--- src/rtl/accum_peripheral.sv ---
// accum_peripheral: multi-channel sample statistics peripheral with a
// shared sequential restoring divider for per-channel averages.
//
// Optional feature: define ACCUM_MINMAX_EN to keep per-channel MIN/MAX
// registers (offsets 4/5); without it those offsets read 0.
//
// Ports:
//   clk    rising-edge clock
//   rst    asynchronous active-high reset
//   CE     chip enable
//   PWE    write enable; a bus write happens when CE && PWE
//   addr   {channel, word offset[2:0]}
//   wdata  write data
//   rdata  combinational read of the addressed word (ignores CE)
//   busy   divider is iterating
//
// Word map per channel:
//   0 CTRL (wo)  bit0 clear ch, bit1 start avg, bit2 clear all
//   1 DATA       write accumulates, read returns last sample
//   2 SUM  3 COUNT  4 MIN  5 MAX  6 AVG  7 STATUS
//   STATUS: bit0 ovf, bit1 cnt_sat, bit2 busy, bit3 done, bit4 reject

module accum_peripheral #(
  parameter int DATA_W = 32,
  parameter int CNT_W = 16,
  parameter int NCH = 4,
  localparam int CH_W = (NCH > 1) ? $clog2(NCH) : 1,
  localparam int ADDR_W = (NCH > 1) ? $clog2(NCH) + 3 : 3
) (
  input  logic              clk,
  input  logic              rst,
  input  logic              CE,
  input  logic              PWE,
  input  logic [ADDR_W-1:0] addr,
  input  logic [DATA_W-1:0] wdata,
  output logic [DATA_W-1:0] rdata,
  output logic              busy
);

  localparam int BC_W = $clog2(DATA_W + 1);

  typedef enum logic [1:0] {
    IDLE,
    DIV,
    DONE
  } state_t;

  state_t state, state_n;

  // address decode
  logic [CH_W-1:0] ch;
  logic [2:0]      off;

  generate
    if (NCH > 1) begin : g_ch
      assign ch = addr[ADDR_W-1:3];
    end else begin : g_ch1
      assign ch = '0;
    end
  endgenerate

  assign off = addr[2:0];

  // per-channel storage
  logic [DATA_W-1:0] last [NCH];
  logic [DATA_W-1:0] sum  [NCH];
  logic [DATA_W-1:0] avg  [NCH];
  logic [CNT_W-1:0]  cnt  [NCH];
  logic [NCH-1:0]    ovf;
  logic [NCH-1:0]    csat;
  logic [NCH-1:0]    done;
  logic [NCH-1:0]    rej;
`ifdef ACCUM_MINMAX_EN
  logic [DATA_W-1:0] mn [NCH];
  logic [DATA_W-1:0] mx [NCH];
`endif

  // divider datapath; dvd doubles as the quotient shift register
  logic [DATA_W-1:0] dvd;
  logic [DATA_W-1:0] dvs;
  logic [DATA_W-1:0] rem;
  logic [BC_W-1:0]   bit_cnt;
  logic [CH_W-1:0]   div_ch;

  // bus commands
  logic wr;
  logic ctrl_wr;
  logic data_wr;
  logic clr_all;
  logic clr_ch;
  logic start;
  logic start_go;
  logic start_zero;
  logic start_rej;
  logic abort;
  logic last_it;

  assign wr      = CE && PWE;
  assign ctrl_wr = wr && (off == 3'd0);
  assign data_wr = wr && (off == 3'd1);
  assign clr_all = ctrl_wr && wdata[2];
  assign clr_ch  = ctrl_wr && wdata[0];

  // a clear in the same write wins over start
  assign start = ctrl_wr && wdata[1] && !clr_all && !clr_ch;

  assign start_zero = start && (cnt[ch] == '0);
  assign start_go   = start && !start_zero && (state == IDLE);
  assign start_rej  = start && !start_zero && (state != IDLE);

  assign abort = (state != IDLE) &&
                 (clr_all || (clr_ch && (ch == div_ch)));

  assign last_it = (state == DIV) &&
                   (bit_cnt == BC_W'(DATA_W - 1));

  // one restoring step
  logic [DATA_W:0]   rem_sh;
  logic [DATA_W:0]   diff;
  logic              qbit;
  logic [DATA_W-1:0] rem_n;
  logic [DATA_W-1:0] q_next;

  assign rem_sh = {rem, dvd[DATA_W-1]};
  assign diff   = rem_sh - {1'b0, dvs};
  assign qbit   = ~diff[DATA_W];
  assign rem_n  = qbit ? diff[DATA_W-1:0] : rem_sh[DATA_W-1:0];
  assign q_next = (dvd << 1) | DATA_W'(qbit);

  // accumulate helpers for the addressed channel
  logic [DATA_W:0] sum_add;
  logic            cnt_full;

  assign sum_add  = {1'b0, sum[ch]} + {1'b0, wdata};
  assign cnt_full = &cnt[ch];

  // FSM state register
  always_ff @(posedge clk or posedge rst) begin
    if (rst) begin
      state <= IDLE;
    end else begin
      state <= state_n;
    end
  end

  // FSM next state / outputs
  always_comb begin
    state_n = state;
    busy    = 1'b0;
    unique case (state)
      IDLE: begin
        if (start_go) state_n = DIV;
      end
      DIV: begin
        busy = 1'b1;
        if (abort)        state_n = IDLE;
        else if (last_it) state_n = DONE;
      end
      DONE: begin
        state_n = IDLE;
      end
      default: state_n = IDLE;
    endcase
  end

  // divider datapath
  always_ff @(posedge clk or posedge rst) begin
    if (rst) begin
      dvd     <= '0;
      dvs     <= '0;
      rem     <= '0;
      bit_cnt <= '0;
      div_ch  <= '0;
    end else if (start_go) begin
      dvd     <= sum[ch];
      dvs     <= DATA_W'(cnt[ch]);
      rem     <= '0;
      bit_cnt <= '0;
      div_ch  <= ch;
    end else if (abort) begin
      dvd     <= '0;
      rem     <= '0;
      bit_cnt <= '0;
    end else if (state == DIV) begin
      dvd     <= q_next;
      rem     <= rem_n;
      bit_cnt <= bit_cnt + 1'b1;
    end
  end

  // channel registers; clear beats every other update
  always_ff @(posedge clk or posedge rst) begin
    if (rst) begin
      for (int c = 0; c < NCH; c++) begin
        last[c] <= '0;
        sum[c]  <= '0;
        avg[c]  <= '0;
        cnt[c]  <= '0;
`ifdef ACCUM_MINMAX_EN
        mn[c]   <= '1;
        mx[c]   <= '0;
`endif
      end
      ovf  <= '0;
      csat <= '0;
      done <= '0;
      rej  <= '0;
    end else begin
      for (int c = 0; c < NCH; c++) begin
        if (clr_all || (clr_ch && (ch == CH_W'(c)))) begin
          last[c] <= '0;
          sum[c]  <= '0;
          avg[c]  <= '0;
          cnt[c]  <= '0;
`ifdef ACCUM_MINMAX_EN
          mn[c]   <= '1;
          mx[c]   <= '0;
`endif
          ovf[c]  <= 1'b0;
          csat[c] <= 1'b0;
          done[c] <= 1'b0;
          rej[c]  <= 1'b0;
        end else begin
          if (data_wr && (ch == CH_W'(c))) begin
            last[c] <= wdata;
            if (sum_add[DATA_W]) begin
              sum[c] <= '1;
              ovf[c] <= 1'b1;
            end else begin
              sum[c] <= sum_add[DATA_W-1:0];
            end
            if (cnt_full) begin
              csat[c] <= 1'b1;
            end else begin
              cnt[c] <= cnt[c] + 1'b1;
            end
`ifdef ACCUM_MINMAX_EN
            if (wdata < mn[c]) mn[c] <= wdata;
            if (wdata > mx[c]) mx[c] <= wdata;
`endif
          end
          if (start_go && (ch == CH_W'(c))) begin
            done[c] <= 1'b0;
            rej[c]  <= 1'b0;
          end
          if (start_zero && (ch == CH_W'(c))) begin
            avg[c]  <= '0;
            done[c] <= 1'b1;
          end
          if (start_rej && (ch == CH_W'(c))) begin
            rej[c] <= 1'b1;
          end
          if (last_it && (div_ch == CH_W'(c))) begin
            avg[c] <= q_next;
          end
          if ((state == DONE) && (div_ch == CH_W'(c))) begin
            done[c] <= 1'b1;
          end
        end
      end
    end
  end

  // read mux
  logic [DATA_W-1:0] st;

  always_comb begin
    st    = '0;
    st[0] = ovf[ch];
    st[1] = csat[ch];
    st[2] = (state == DIV) && (div_ch == ch);
    st[3] = done[ch];
    st[4] = rej[ch];
  end

  always_comb begin
    rdata = '0;
    case (off)
      3'd1: rdata = last[ch];
      3'd2: rdata = sum[ch];
      3'd3: rdata = DATA_W'(cnt[ch]);
`ifdef ACCUM_MINMAX_EN
      3'd4: rdata = mn[ch];
      3'd5: rdata = mx[ch];
`endif
      3'd6: rdata = avg[ch];
      3'd7: rdata = st;
      default: rdata = '0;
    endcase
  end

endmodule

--- config.mk ---
export PLATFORM = asap7
export DESIGN_NAME = accum_peripheral
export DESIGN_NICKNAME = d
export VERILOG_FILES = /design/src/rtl/accum_peripheral.sv
export SDC_FILE = /design/constraint.sdc
export NUM_CORES = 1
export LEC_CHECK = 0
export BUFFER_PORTS_ARGS = -buffer_cell BUFx2_ASAP7_75t_R
export CORE_MARGIN = 1
export CORE_UTILIZATION = 40
export CORNER = TC
export CTS_BUF_LIST = BUFx2_ASAP7_75t_R BUFx4_ASAP7_75t_R BUFx8_ASAP7_75t_R
export DETAILED_ROUTE_END_ITERATION = 12
export PLACE_DENSITY = 0.54
export SLEW_MARGIN = 0
export SYNTH_ARGS = -nofsm -noshare
export SYNTH_HDL_FRONTEND = slang
export SYNTH_SLANG_ARGS = --single-unit
--- constraint.sdc ---
# times in ps, capacitances in fF
create_clock -name clk -period 4790 [get_ports clk]
set_input_delay 958 -clock clk [delete_from_list [all_inputs] [get_ports clk]]
set_output_delay 958 -clock clk [all_outputs]
set_load 10 [all_outputs]
==> results of run 1 <==
metal layers:
| metal | up-vias | wire (um) |
|---|---|---|
| M2 | 20000 | 5390 |
| M1 | 11500 | - |
| M4 | 198 | 1240 |
| M7 | - | 0 |
| M5 | 0 | 301 |
| M6 | 0 | 0 |
| M3 | 1945 | 5740 |
flip-flops by register name, indices dropped and copies added (netlist names):
register and flops:
avg 128, bit_cnt 6, cnt 64, csat 4
div_ch 2, done 4, dvd 32, dvs 16
last 128, ovf 4, rej 4, rem 32
state 2, sum 128
Yosys cell counts, types with 44 or more instances:
| cell type | count |
|---|---|
| DFFASRHQNx1 | 554 |
| INVx1 | 297 |
| NAND2x1 | 254 |
| OAI22x1 | 252 |
| BUFx2 | 234 |
| AO21x1 | 212 |
| OA211x2 | 188 |
| AO22x1 | 125 |
| AND2x2 | 124 |
| OR2x2 | 95 |
| OA21x2 | 91 |
| XOR2x2 | 89 |
| OAI21x1 | 78 |
| AND3x1 | 74 |
| NOR2x1 | 47 |
| OR3x1 | 47 |
| XNOR2x2 | 44 |
final timing paths:
kind,endpoint,slack (ps),cells past startpoint
worst max register to register,sum[119]$_DFFE_PP0P_,4106,15
worst max-delay path,rdata[27],2311,9
max in group asynchronous,last[115]$_DFFE_PP0P_,3496,5
min in group asynchronous,cnt[5]$_DFFE_PP0P_,890,2
worst min-delay path,avg[39]$_DFFE_PP0P_,56,1
worst min register to register,avg[39]$_DFFE_PP0P_,56,1
report_power, final:
part,switching [mW],internal (mW)
registers,0.0371,0.159
clock network,0.0528,0.0741
logic,0.0772,0.0712
kinds of logic after synthesis:
| group | after synthesis | synth area share (%) |
|---|---|---|
| compound gates | 1118 | 29.0 |
| simple gates | 727 | 13.9 |
| buf+inv | 567 | 7.25 |
| flops | 554 | 44.1 |
| xor+xnor | 133 | 4.48 |
| fa+ha+maj | 43 | 1.23 |
| other cells | 1 | 0.00918 |
stage by stage:
| step | cell area, sq um | util, % | worst slack, ps | instances | total power [mW] |
|---|---|---|---|---|---|
| detailed placement | 498 | 42.1 | 2354 | 3864 | 0.346 |
| global placement | 498 | 42.1 | 2359 | 3864 | 0.346 |
| CTS | 517 | 43.8 | 2354 | 3996 | 0.473 |
| finish | 517 | 43.8 | 2311 | 3996 | 0.472 |
| floorplan | 500 | - | 2283 | 3696 | 0.331 |
| global route | 517 | 43.8 | 2307 | 3996 | 0.488 |
critical path: stages:
cell    delay, ps
BUFx8          29
BUFx3         108
BUFx3          99
NOR2x1         34
AO21x1         28
AO21x1         36
AO21x1         30
AO32x1         32
BUFx2          38
final cells by class:
class / count / area [sq um] / share of cell area [%]
Timing Repair Buffer: 117 / 9.35 / 1.81
Tie cell: 554 / 24.2 / 4.68
Inverter: 300 / 13.2 / 2.56
Clock buffer: 121 / 18.8 / 3.64
Tap cell: 318 / 9.27 / 1.79
Multi-Input combinational cell: 2021 / 232 / 44.8
Sequential cell: 554 / 210 / 40.6
Clock inverter: 11 / 0.758 / 0.147
placed cells by master (no fill, tap or decap), drive strengths merged, types with 3 or more instances in the layout:
cell,synthesis,layout
AO32,42,42
XOR2,89,89
AO211,18,18
OA31,9,9
AOI211,6,6
AO22,129,129
AND5,5,5
OR3,47,47
OR5,7,7
FA,3,3
OAI21,78,78
AND4,30,30
AOI22,36,36
NOR2,68,68
DFFASRHQN,554,554
OA211,188,188
XNOR2,44,44
AOI21,20,20
AO221,23,23
AO21,214,214
OR4,18,18
BUF,267,238
AND3,74,74
AO31,6,6
OAI22,252,252
AND2,124,124
OR2,95,95
NAND3,4,4
OA21,91,91
NAND2,254,254
MAJ,40,40
TIEHI,1,554
INV,300,311
==> out/qor.yml, run 1 <==
synth:
  yosys.area.top_type: "DFFASRHQNx1"
  syn_area_sq_um: 476
  synthTopCellsByArea: "DFFASRHQNx1, OAI22x1, NAND2x1, OA211x2, AO21x1"
  ys_seq_area_share_pct: 44.1
  ys.flop_type: "DFFASRHQNx1"
  synth-seq-cells: 554
  ys_warn_count: 1
  synth-async-reset-ratio_pct: 100
  syn_inst: 3143
  netlist-cell-type-count: 46
  netlist.area_leader.share_pct: 44.1
  avgSynthCellArea_sq_um: 0.152
pwr:
  max-vdd-ir-drop_v: 0.000285
  power_density_nw_per_um2: 912
  p_leak_nw: 338
grt:
  grt_usage_pct: 11.1
  grt_start_max_net_pins: 112
  grt_pass1_wl_um: 18400
  gr-max-usage-layer: "M2"
  grt_use_m2_pct: 29.4
  grt_pass1_vias: 28500
  use_m4_pct: 3.10
  use_m3_pct: 20.4
  grt_overflow: 0
final_layout:
  fill_cells: 6012
  fin_nets: 3667
  drive_gt1_share_pct: 27.0
  area.growth.synth_to_final_pct: 8.65
  antenna_cells: 0
timing:
  holdWs_ps: 55.9
  setup_violations: 0
  fin_skew_ps: 8.48
  worstMarginPinSlew_ps: 317
  slew_headroom_pct: 0.806
  rsz0062_at_grt: "false"
  fin_setup_tns_ps: 0
  fmax_mhz: 403
  finalCritPeriodShare_pct: 51.8
  finalMaxSlewViolations: 0
  fin_crit_ps: 2479
  hold_viol: 0
route:
  viasPerCell: 8.42
  first_iter_violations: 813
  routed_wl_um: 12700
  drt_pass1_iterations: 4
  wire_per_inst_um: 3.17
  drc_errors: 0
  ant_nets: 0
  vias: 33700
critical_path:
  cp.required_ps: 3832
  worst-setup-path-type: "in -> out"
  endpoint_kind: "output pin"
  cp.arrival_ps: 1521
  startpoint_type: "input pin"
  crit_fanout: 111
  r2r-start: "sum[1]$_DFFE_PP0P_"
  worstSetupStartpoint: "addr[3]"
clocking:
  clk_pin_slew_worst_paths_ps: 15
  clockRootBuffer: "BUFx8"
  numCtsBuffers: 75
  cts.sinks: 554
  post_cts_resized: 0
  clock_path_buffers: 3
  hold_buffers: 0
  clkLatencyLatePin_ps: 97
  cts_setup_buffers: 0
  cts_tree: "built"
  cts_htree_levels: 3
floorplanning:
  fp.dieH_um: 36.5
  start_util_pct: 40.3
  io_pins: 74
  dieWidth_um: 36.5
  rows: 127
  fp.coreArea_sq_um: 1180
  dieArea_sq_um: 1330
placement:
  gp_congestion: 0.577
  io_buffers: 73
  dp_hpwl_um: 8170
worst_hold_path:
  hold_path.startpoint: "avg[39]$_DFFE_PP0P_"
  hp-class: "reg -> reg"
run:
  drv_cap: 0
status:
  status: "finished, final reports clean"
No activity file was read; power rests on OpenSTA's default activity.
==> run 2, diff against run 1 <==
--- a/config.mk
+++ b/config.mk
@@ -11,7 +11,7 @@
 export CORNER = TC
 export CTS_BUF_LIST = BUFx2_ASAP7_75t_R BUFx4_ASAP7_75t_R BUFx8_ASAP7_75t_R
 export DETAILED_ROUTE_END_ITERATION = 12
-export PLACE_DENSITY = 0.54
+export PLACE_DENSITY = 0.56
 export SLEW_MARGIN = 0
 export SYNTH_ARGS = -nofsm -noshare
 export SYNTH_HDL_FRONTEND = slang
==> constraint.sdc (replaced) <==
# times in ps, capacitances in fF
create_clock -name clk -period 2060 [get_ports clk]
set_input_delay 412 -clock clk [delete_from_list [all_inputs] [get_ports clk]]
set_output_delay 412 -clock clk [all_outputs]
set_load 10 [all_outputs]
==> run 2 against run 1 <==
Cell count barely moved. Clock-buffer cell count decreased by 1. Sequential share of layout area down 0.063 points. Core utilization up 0.068 points. Power rose by 130%. Largest cell class unchanged. Register-to-register slack got worse by 2700 ps. Setup slack got worse by 1600 ps. Combinational power rose by 130%. Global-route usage fell by 0.20 points.
==> out/qor.yml, run 2 (same netlist as run 1, synthesis figures left out) <==
timing:
  holdWs_ps: 55.3  # -0.618 ps
  rsz0062_at_grt: "false"
  fin_ws_ps: 716  # -1594 ps
  setup_violations: 0  # unchanged
  worstMarginPinSlew_ps: 271  # -46.0 ps
  finalMaxSlewViolations: 0  # unchanged
  fin_setup_tns_ps: 0  # unchanged
  fmax_mhz: 744
  fin_skew_ps: 8.19  # -0.296 ps
  slew_headroom_pct: 15.2  # +14 points
  fin_crit_ps: 1344
  finalCritPeriodShare_pct: 65.2
  hold_viol: 0  # unchanged
clocking:
  clkLatencyLatePin_ps: 96  # about the same
  clockRootBuffer: "BUFx8"
  numCtsBuffers: 74  # -1.3%
  post_cts_resized: 0  # unchanged
  cts_tree: "built"
  cts_htree_levels: 3  # unchanged
  clock_path_buffers: 3  # unchanged
  cts_setup_buffers: 0  # unchanged
  cts.sinks: 554  # unchanged
  clk_pin_slew_worst_paths_ps: 14  # about the same
  hold_buffers: 0  # unchanged
floorplanning:
  fp.coreArea_sq_um: 1180  # unchanged
  fp.dieH_um: 36.5  # unchanged
  dieArea_sq_um: 1330  # unchanged
  dieWidth_um: 36.5  # unchanged
  io_pins: 74  # unchanged
  rows: 127  # unchanged
  start_util_pct: 40.3  # unchanged
critical_path:
  worst-path-buf-inv: 4  # unchanged
  slowest_delay_ps: 125  # +17 ps
  startpoint_type: "input pin"
  cp.required_ps: 1648  # -2184 ps
  cp.arrival_ps: 932  # -590 ps
  crit_fanout: 82  # -26%
  endpoint_kind: "output pin"
  crit_top_cell: "BUFx3"
  crit_chain: "BUFx8, BUFx3, BUFx3, OR2x2, OAI21x1, AO21x1, AO32x1, AO221x1, BUFx2"
  slowest_stage: "BUFx3"
  cp.depth: 9  # unchanged
  r2r_cells: 15  # unchanged
  worst-setup-path-type: "in -> out"
  crit_family: "buffers and inverters"
grt:
  grt_start_max_net_pins: 144  # +29%
  grt_overflow: 0  # unchanged
  grt_usage_pct: 10.9  # -0.20 points
  grt_pass1_wl_um: 18100  # -1.5%
  grt_pass1_vias: 28200  # -1.1%
final_layout:
  area.growth.synth_to_final_pct: 8.82
  final_cell_mix: "DFFASRHQNx1, TIEHIx1, INVx1"
  drive_gt1_share_pct: 27.0  # -0.060 points
  fin_nets: 3662  # -0.14%
  design_area_sq_um: 518  # +0.16%
  top_regs: "avg: 128 flops, last: 128 flops, sum: 128 flops"
  antenna_cells: 0  # unchanged
placement:
  dp_slack_ps: 723  # -1632 ps
  place_area_sq_um: 498  # about the same
  gp_congestion: 0.589  # +2.1%
  dp_hpwl_um: 8040  # -1.6%
  io_buffers: 73  # unchanged
route:
  viasPerCell: 8.46  # +0.46%
  vias: 33800  # +0.39%
  drc_errors: 0  # unchanged
  drt-m2-wl_um: 5140  # -4.6%
  first_iter_violations: 859  # +5.7%
  drt_pass1_iterations: 5  # +1
  wl_m4_um: 1410  # +14%
  m3_length_um: 5610  # -2.3%
  wire_per_inst_um: 3.13  # -1.3%
  routed_wl_um: 12500  # -1.4%
  ant_nets: 0  # unchanged
pwr:
  power_density_nw_per_um2: 2120  # +130%
  max-vdd-ir-drop_v: 0.000530  # +86%
  p_leak_nw: 340  # +0.40%
  finalPower_mw: 1.10  # +130%
worst_hold_path:
  hp-class: "reg -> reg"
  min_path_cells: 1  # unchanged
run:
  drv_cap: 0  # unchanged
status:
  status: "finished, final reports clean"
## run 2: cell count changes in the layout (fill, tap and decap cells not counted)
cell / before / now
BUFx3: 44 / 35
BUFx6f: 1 / 4
BUFx8: 99 / 103
INVx4: 1 / 3
BUFx24: 0 / 1
BUFx2: 94 / 89
BUFx10: 0 / 1
## run 2: report_power, final
part / leakage (nW) / switching, mW / internal, mW
sequential: 93.0 / 0.0864 / 0.369
clock: 26.6 / 0.123 / 0.177
combinational: 220 / 0.178 / 0.166
total: 340 / 0.387 / 0.712
## run 2: layer usage
| metal | global-route usage [%] | up-vias | share of wire, % |
|---|---|---|---|
| M6 | 0 | 3 | 0.040 |
| M1 | - | 11500 | - |
| M2 | 28.8 | 19900 | 41 |
| M3 | 19.8 | 2145 | 45 |
| M7 | 0 | - | 0.024 |
| M4 | 3.04 | 220 | 11 |
| M5 | 2.37 | 5 | 2.6 |
## run 2: area by class of cell
class                   count  area, sq um
tie cells                 554         24.2
flip-flops and latches    554          210
clock inverters            13        0.933
clock buffers             120         19.2
inverters                 300         13.2
well taps                 318         9.27
fillers                  5965          663
multi-input cells        2021          232
repair buffers            113         9.64
## run 2: per-stage QoR
stage	std cells	utilization, %
finish	3993	43.9
global route	3993	43.9
CTS	3992	43.8
detailed placement	3859	42.1
global placement	3859	42.1
floorplan	3696	-
## run 2: final timing paths
check | start | endpoint | slack, ps
min | avg[35]$_DFFE_PP0P_ | avg[35]$_DFFE_PP0P_ | 55
min in group asynchronous | rst | cnt[9]$_DFFE_PP0P_ | 339
max | addr[3] | rdata[10] | 716
max reg2reg | sum[0]$_DFFE_PP0P_ | sum[69]$_DFFE_PP0P_ | 1392
max in group asynchronous | rst | avg[85]$_DFFE_PP0P_ | 1282
min reg2reg | avg[35]$_DFFE_PP0P_ | avg[35]$_DFFE_PP0P_ | 55
## run 2: worst reg2reg max path: cells and delay by family, from the launching register on
kind | cells | stage delay, ps
AOI/OAI and AO/OA | 10 | 351
DFF | 1 | 68
adders and majority gates | 1 | 29
and+or+nand+nor | 2 | 80
buffers and inverters | 2 | 111
==> run 3, diff against run 2 <==
--- a/config.mk
+++ b/config.mk
@@ -5,13 +5,14 @@
 export SDC_FILE = /design/constraint.sdc
 export NUM_CORES = 1
 export LEC_CHECK = 0
+export ABC_AREA = 1
 export BUFFER_PORTS_ARGS = -buffer_cell BUFx2_ASAP7_75t_R
 export CORE_MARGIN = 1
 export CORE_UTILIZATION = 40
 export CORNER = TC
 export CTS_BUF_LIST = BUFx2_ASAP7_75t_R BUFx4_ASAP7_75t_R BUFx8_ASAP7_75t_R
 export DETAILED_ROUTE_END_ITERATION = 12
-export PLACE_DENSITY = 0.56
+export PLACE_DENSITY = 0.54
 export SLEW_MARGIN = 0
 export SYNTH_ARGS = -nofsm -noshare
 export SYNTH_HDL_FRONTEND = slang
==> constraint.sdc (replaced) <==
# times in ps, capacitances in fF
create_clock -name clk -period 1280 [get_ports clk]
set_input_delay 256 -clock clk [delete_from_list [all_inputs] [get_ports clk]]
set_output_delay 256 -clock clk [all_outputs]
set_load 10 [all_outputs]
==> run 3 against run 2 <==
Largest power group unchanged. Clock power grew 51%. Die area grew 7.7%. Cell count grew 14%. Core utilization shrank 0.24 points. Sequential share of layout area shrank 2.9 points. Non-clock buffer count grew 15. Power grew 76%. Hold slack lost 0.48 ps. Global-route usage grew 0.81 points. Largest cell class unchanged.
==> out/qor.yml, run 3 <==
status:
  status: "finished, final reports clean"
synth:
  netlist.area_leader.share_pct: 40.8  # -3.3 points
  syn_area_sq_um: 515  # +8.1%
  synth-seq-cells: 554  # unchanged
  yosysMostFrequentCell: "DFFASRHQNx1"
  yosys.area.top_type: "DFFASRHQNx1"
  syn_inst: 3669  # +17%
  synthTopCellsByArea: "DFFASRHQNx1, NAND2x1, OAI22x1, OAI21x1, NOR2x1"
  ys.flop_type: "DFFASRHQNx1"
  synth_commonest_cells: "DFFASRHQNx1, INVx1, NAND2x1, NOR2x1, OAI21x1"
  netlist-cell-type-count: 40  # -13%
  ys_warn_count: 1  # unchanged
  avgSynthCellArea_sq_um: 0.140  # -7.4%
  synth-async-reset-ratio_pct: 100  # unchanged
  ys_seq_area_share_pct: 40.8  # -3.3 points
pwr:
  finalPower_mw: 1.94  # +76%
  p_leak_nw: 360  # +6.0%
  power_density_nw_per_um2: 3480  # +64%
  max-vdd-ir-drop_v: 0.00114  # +120%
worst_hold_path:
  hold_path.startpoint: "avg[49]$_DFFE_PP0P_"
  min_to: "avg[49]$_DFFE_PP0P_"
  hp-class: "reg -> reg"
  min_path_cells: 1  # unchanged
timing:
  fin_ws_ps: 238  # -479 ps
  finalMaxSlewViolations: 0  # unchanged
  slew_headroom_pct: 17.1  # +1.9 points
  holdWs_ps: 54.8  # -0.475 ps
  fmax_mhz: 960
  hold_viol: 0  # unchanged
  fin_setup_tns_ps: 0  # unchanged
  rsz0062_at_grt: "false"
  finalCritPeriodShare_pct: 81.4
  worstMarginPinSlew_ps: 265  # -6.07 ps
  fin_skew_ps: 7.22  # -0.971 ps
  setup_violations: 0  # unchanged
  fin_crit_ps: 1042
route:
  ant_nets: 0  # unchanged
  vias: 37400  # +11%
  routed_wl_um: 14300  # +14%
  wire_per_inst_um: 3.13  # +0.18%
  m3_length_um: 6690  # +19%
  drt-m2-wl_um: 5850  # +14%
  first_iter_violations: 808  # -5.9%
  drt_pass1_iterations: 4  # -1
  wl_m4_um: 1460  # +3.5%
  viasPerCell: 8.21  # -3.0%
  drc_errors: 0  # unchanged
critical_path:
  worst-setup-path-type: "in -> out"
  reg2reg_to: "dvd[22]$_DFFE_PP0P_"
  cp.arrival_ps: 786  # -145 ps
  r2r-start: "cnt[27]$_DFFE_PP0P_"
  endpoint_kind: "output pin"
  cp.required_ps: 1024  # -624 ps
  reg2reg_setup_slack_ps: 703  # -689 ps
  startpoint_type: "input pin"
  crit_fanout: 25  # -70%
  r2r_cells: 11  # -4
clocking:
  cts.sinks: 554  # unchanged
  clk_pin_slew_worst_paths_ps: 14  # about the same
  cts_tree: "built"
  post_cts_resized: 0  # unchanged
  cts_setup_buffers: 0  # unchanged
  cts_htree_levels: 3  # unchanged
  numCtsBuffers: 74  # unchanged
  clkLatencyLatePin_ps: 98  # +2 ps
  clock_path_buffers: 3  # unchanged
  hold_buffers: 0  # unchanged
  clockRootBuffer: "BUFx8"
final_layout:
  fin_nets: 4209  # +15%
  multi_input_area_sq_um: 262  # +13%
  area.growth.synth_to_final_pct: 8.24
  regArea_sq_um: 210  # unchanged
  fin_cells: 4549  # +14%
  fill_cells: 6601  # +11%
  postLayoutCoreUtil_pct: 43.6  # -0.24 points
  antenna_cells: 0  # unchanged
  final_cell_mix: "DFFASRHQNx1, TIEHIx1, INVx1"
  top_regs: "avg: 128 flops, last: 128 flops, sum: 128 flops"
  drive_gt1_share_pct: 13.6  # -13 points
  design_area_sq_um: 557  # +7.6%
floorplanning:
  rows: 132  # +3.9%
  dieWidth_um: 37.9  # +3.8%
  start_util_pct: 40.3  # about the same
  fp.dieH_um: 37.9  # +3.8%
  fp.coreArea_sq_um: 1280  # +8.2%
  dieArea_sq_um: 1440  # +7.7%
  io_pins: 74  # unchanged
grt:
  grt_pass1_vias: 31400  # +12%
  grt_pass1_wl_um: 20500  # +13%
  grt_usage_pct: 11.7  # +0.81 points
  grt_start_max_net_pins: 104  # -28%
  grt_overflow: 0  # unchanged
placement:
  place_area_sq_um: 539  # +8.3%
  dp_slack_ps: 249  # -474 ps
  dp_hpwl_um: 9610  # +20%
  gp_congestion: 0.604  # +2.6%
  io_buffers: 73  # unchanged
  dp.cells: 4419  # +15%
run:
  drv_cap: 0  # unchanged
-- run 3: cell types whose count changed after synthesis, moves of 88 or more --
cell     before  now
OA211x2     188    0
OAI21x1      78  270
AOI21x1      20  141
NAND2x1     254  444
NOR2x1       47  311
OR2x2        95    7
AO21x1      212  109
INVx1       297  497
-- run 3: power by group --
part           switching, mW  total (mW)  internal [mW]
sequential             0.146       0.744          0.599
combinational          0.447       0.742          0.295
clock                  0.201       0.454          0.254
-- run 3: routing by layer --
layer	global-route usage (%)	part of all wire, %	vias to the layer above
M1	-	-	12900
M2	30.2	41	22000
M3	22.5	47	2235
M4	3.30	10	191
M5	1.59	1.8	2
M6	0	0.0070	0
M7	0	0	-
-- run 3: cell families (layout without fill, tap and decap cells) --
| logic type | after synthesis | after routing | synth area share [%] |
|---|---|---|---|
| AOI/OAI and AO/OA | 1179 | 1179 | 28.2 |
| xor gates and xnor gates | 110 | 110 | 3.43 |
| adders and majority gates | 4 | 4 | 0.144 |
| buffers and inverters | 763 | 759 | 8.31 |
| DFF | 554 | 554 | 40.8 |
| other | 1 | 554 | 0.00849 |
| and+or+nand+nor | 1058 | 1058 | 19.1 |
-- run 3: area by class of cell --
cell class	count	share of cell area (%)
Tie cell	554	4.35
Clock buffer	110	3.05
Tap cell	331	1.73
Timing Repair Buffer	128	1.92
Inverter	502	3.99
Sequential cell	554	37.7
Multi-Input combinational cell	2351	47.0
Clock inverter	19	0.256
-- run 3: critical path, stage by stage --
cell     delay (ps)
BUFx2            60
NOR2x2          105
INVx2           112
BUFx3            73
OAI22x1          24
OA21x2           27
AO21x1           22
OR3x1            34
BUFx2            40
-- run 3: how the worst max path moves through the flow --
stage | from | end | slack (ps) | depth (start not counted)
after floorplan | rst | avg[0]$_DFFE_PP0P_ | 257 | 1
after global placement | addr[4] | rdata[13] | 252 | 9
after detailed placement | addr[4] | rdata[13] | 249 | 9
after CTS | addr[4] | rdata[13] | 250 | 9
after global routing | addr[4] | rdata[13] | 226 | 9
final | addr[4] | rdata[13] | 238 | 9
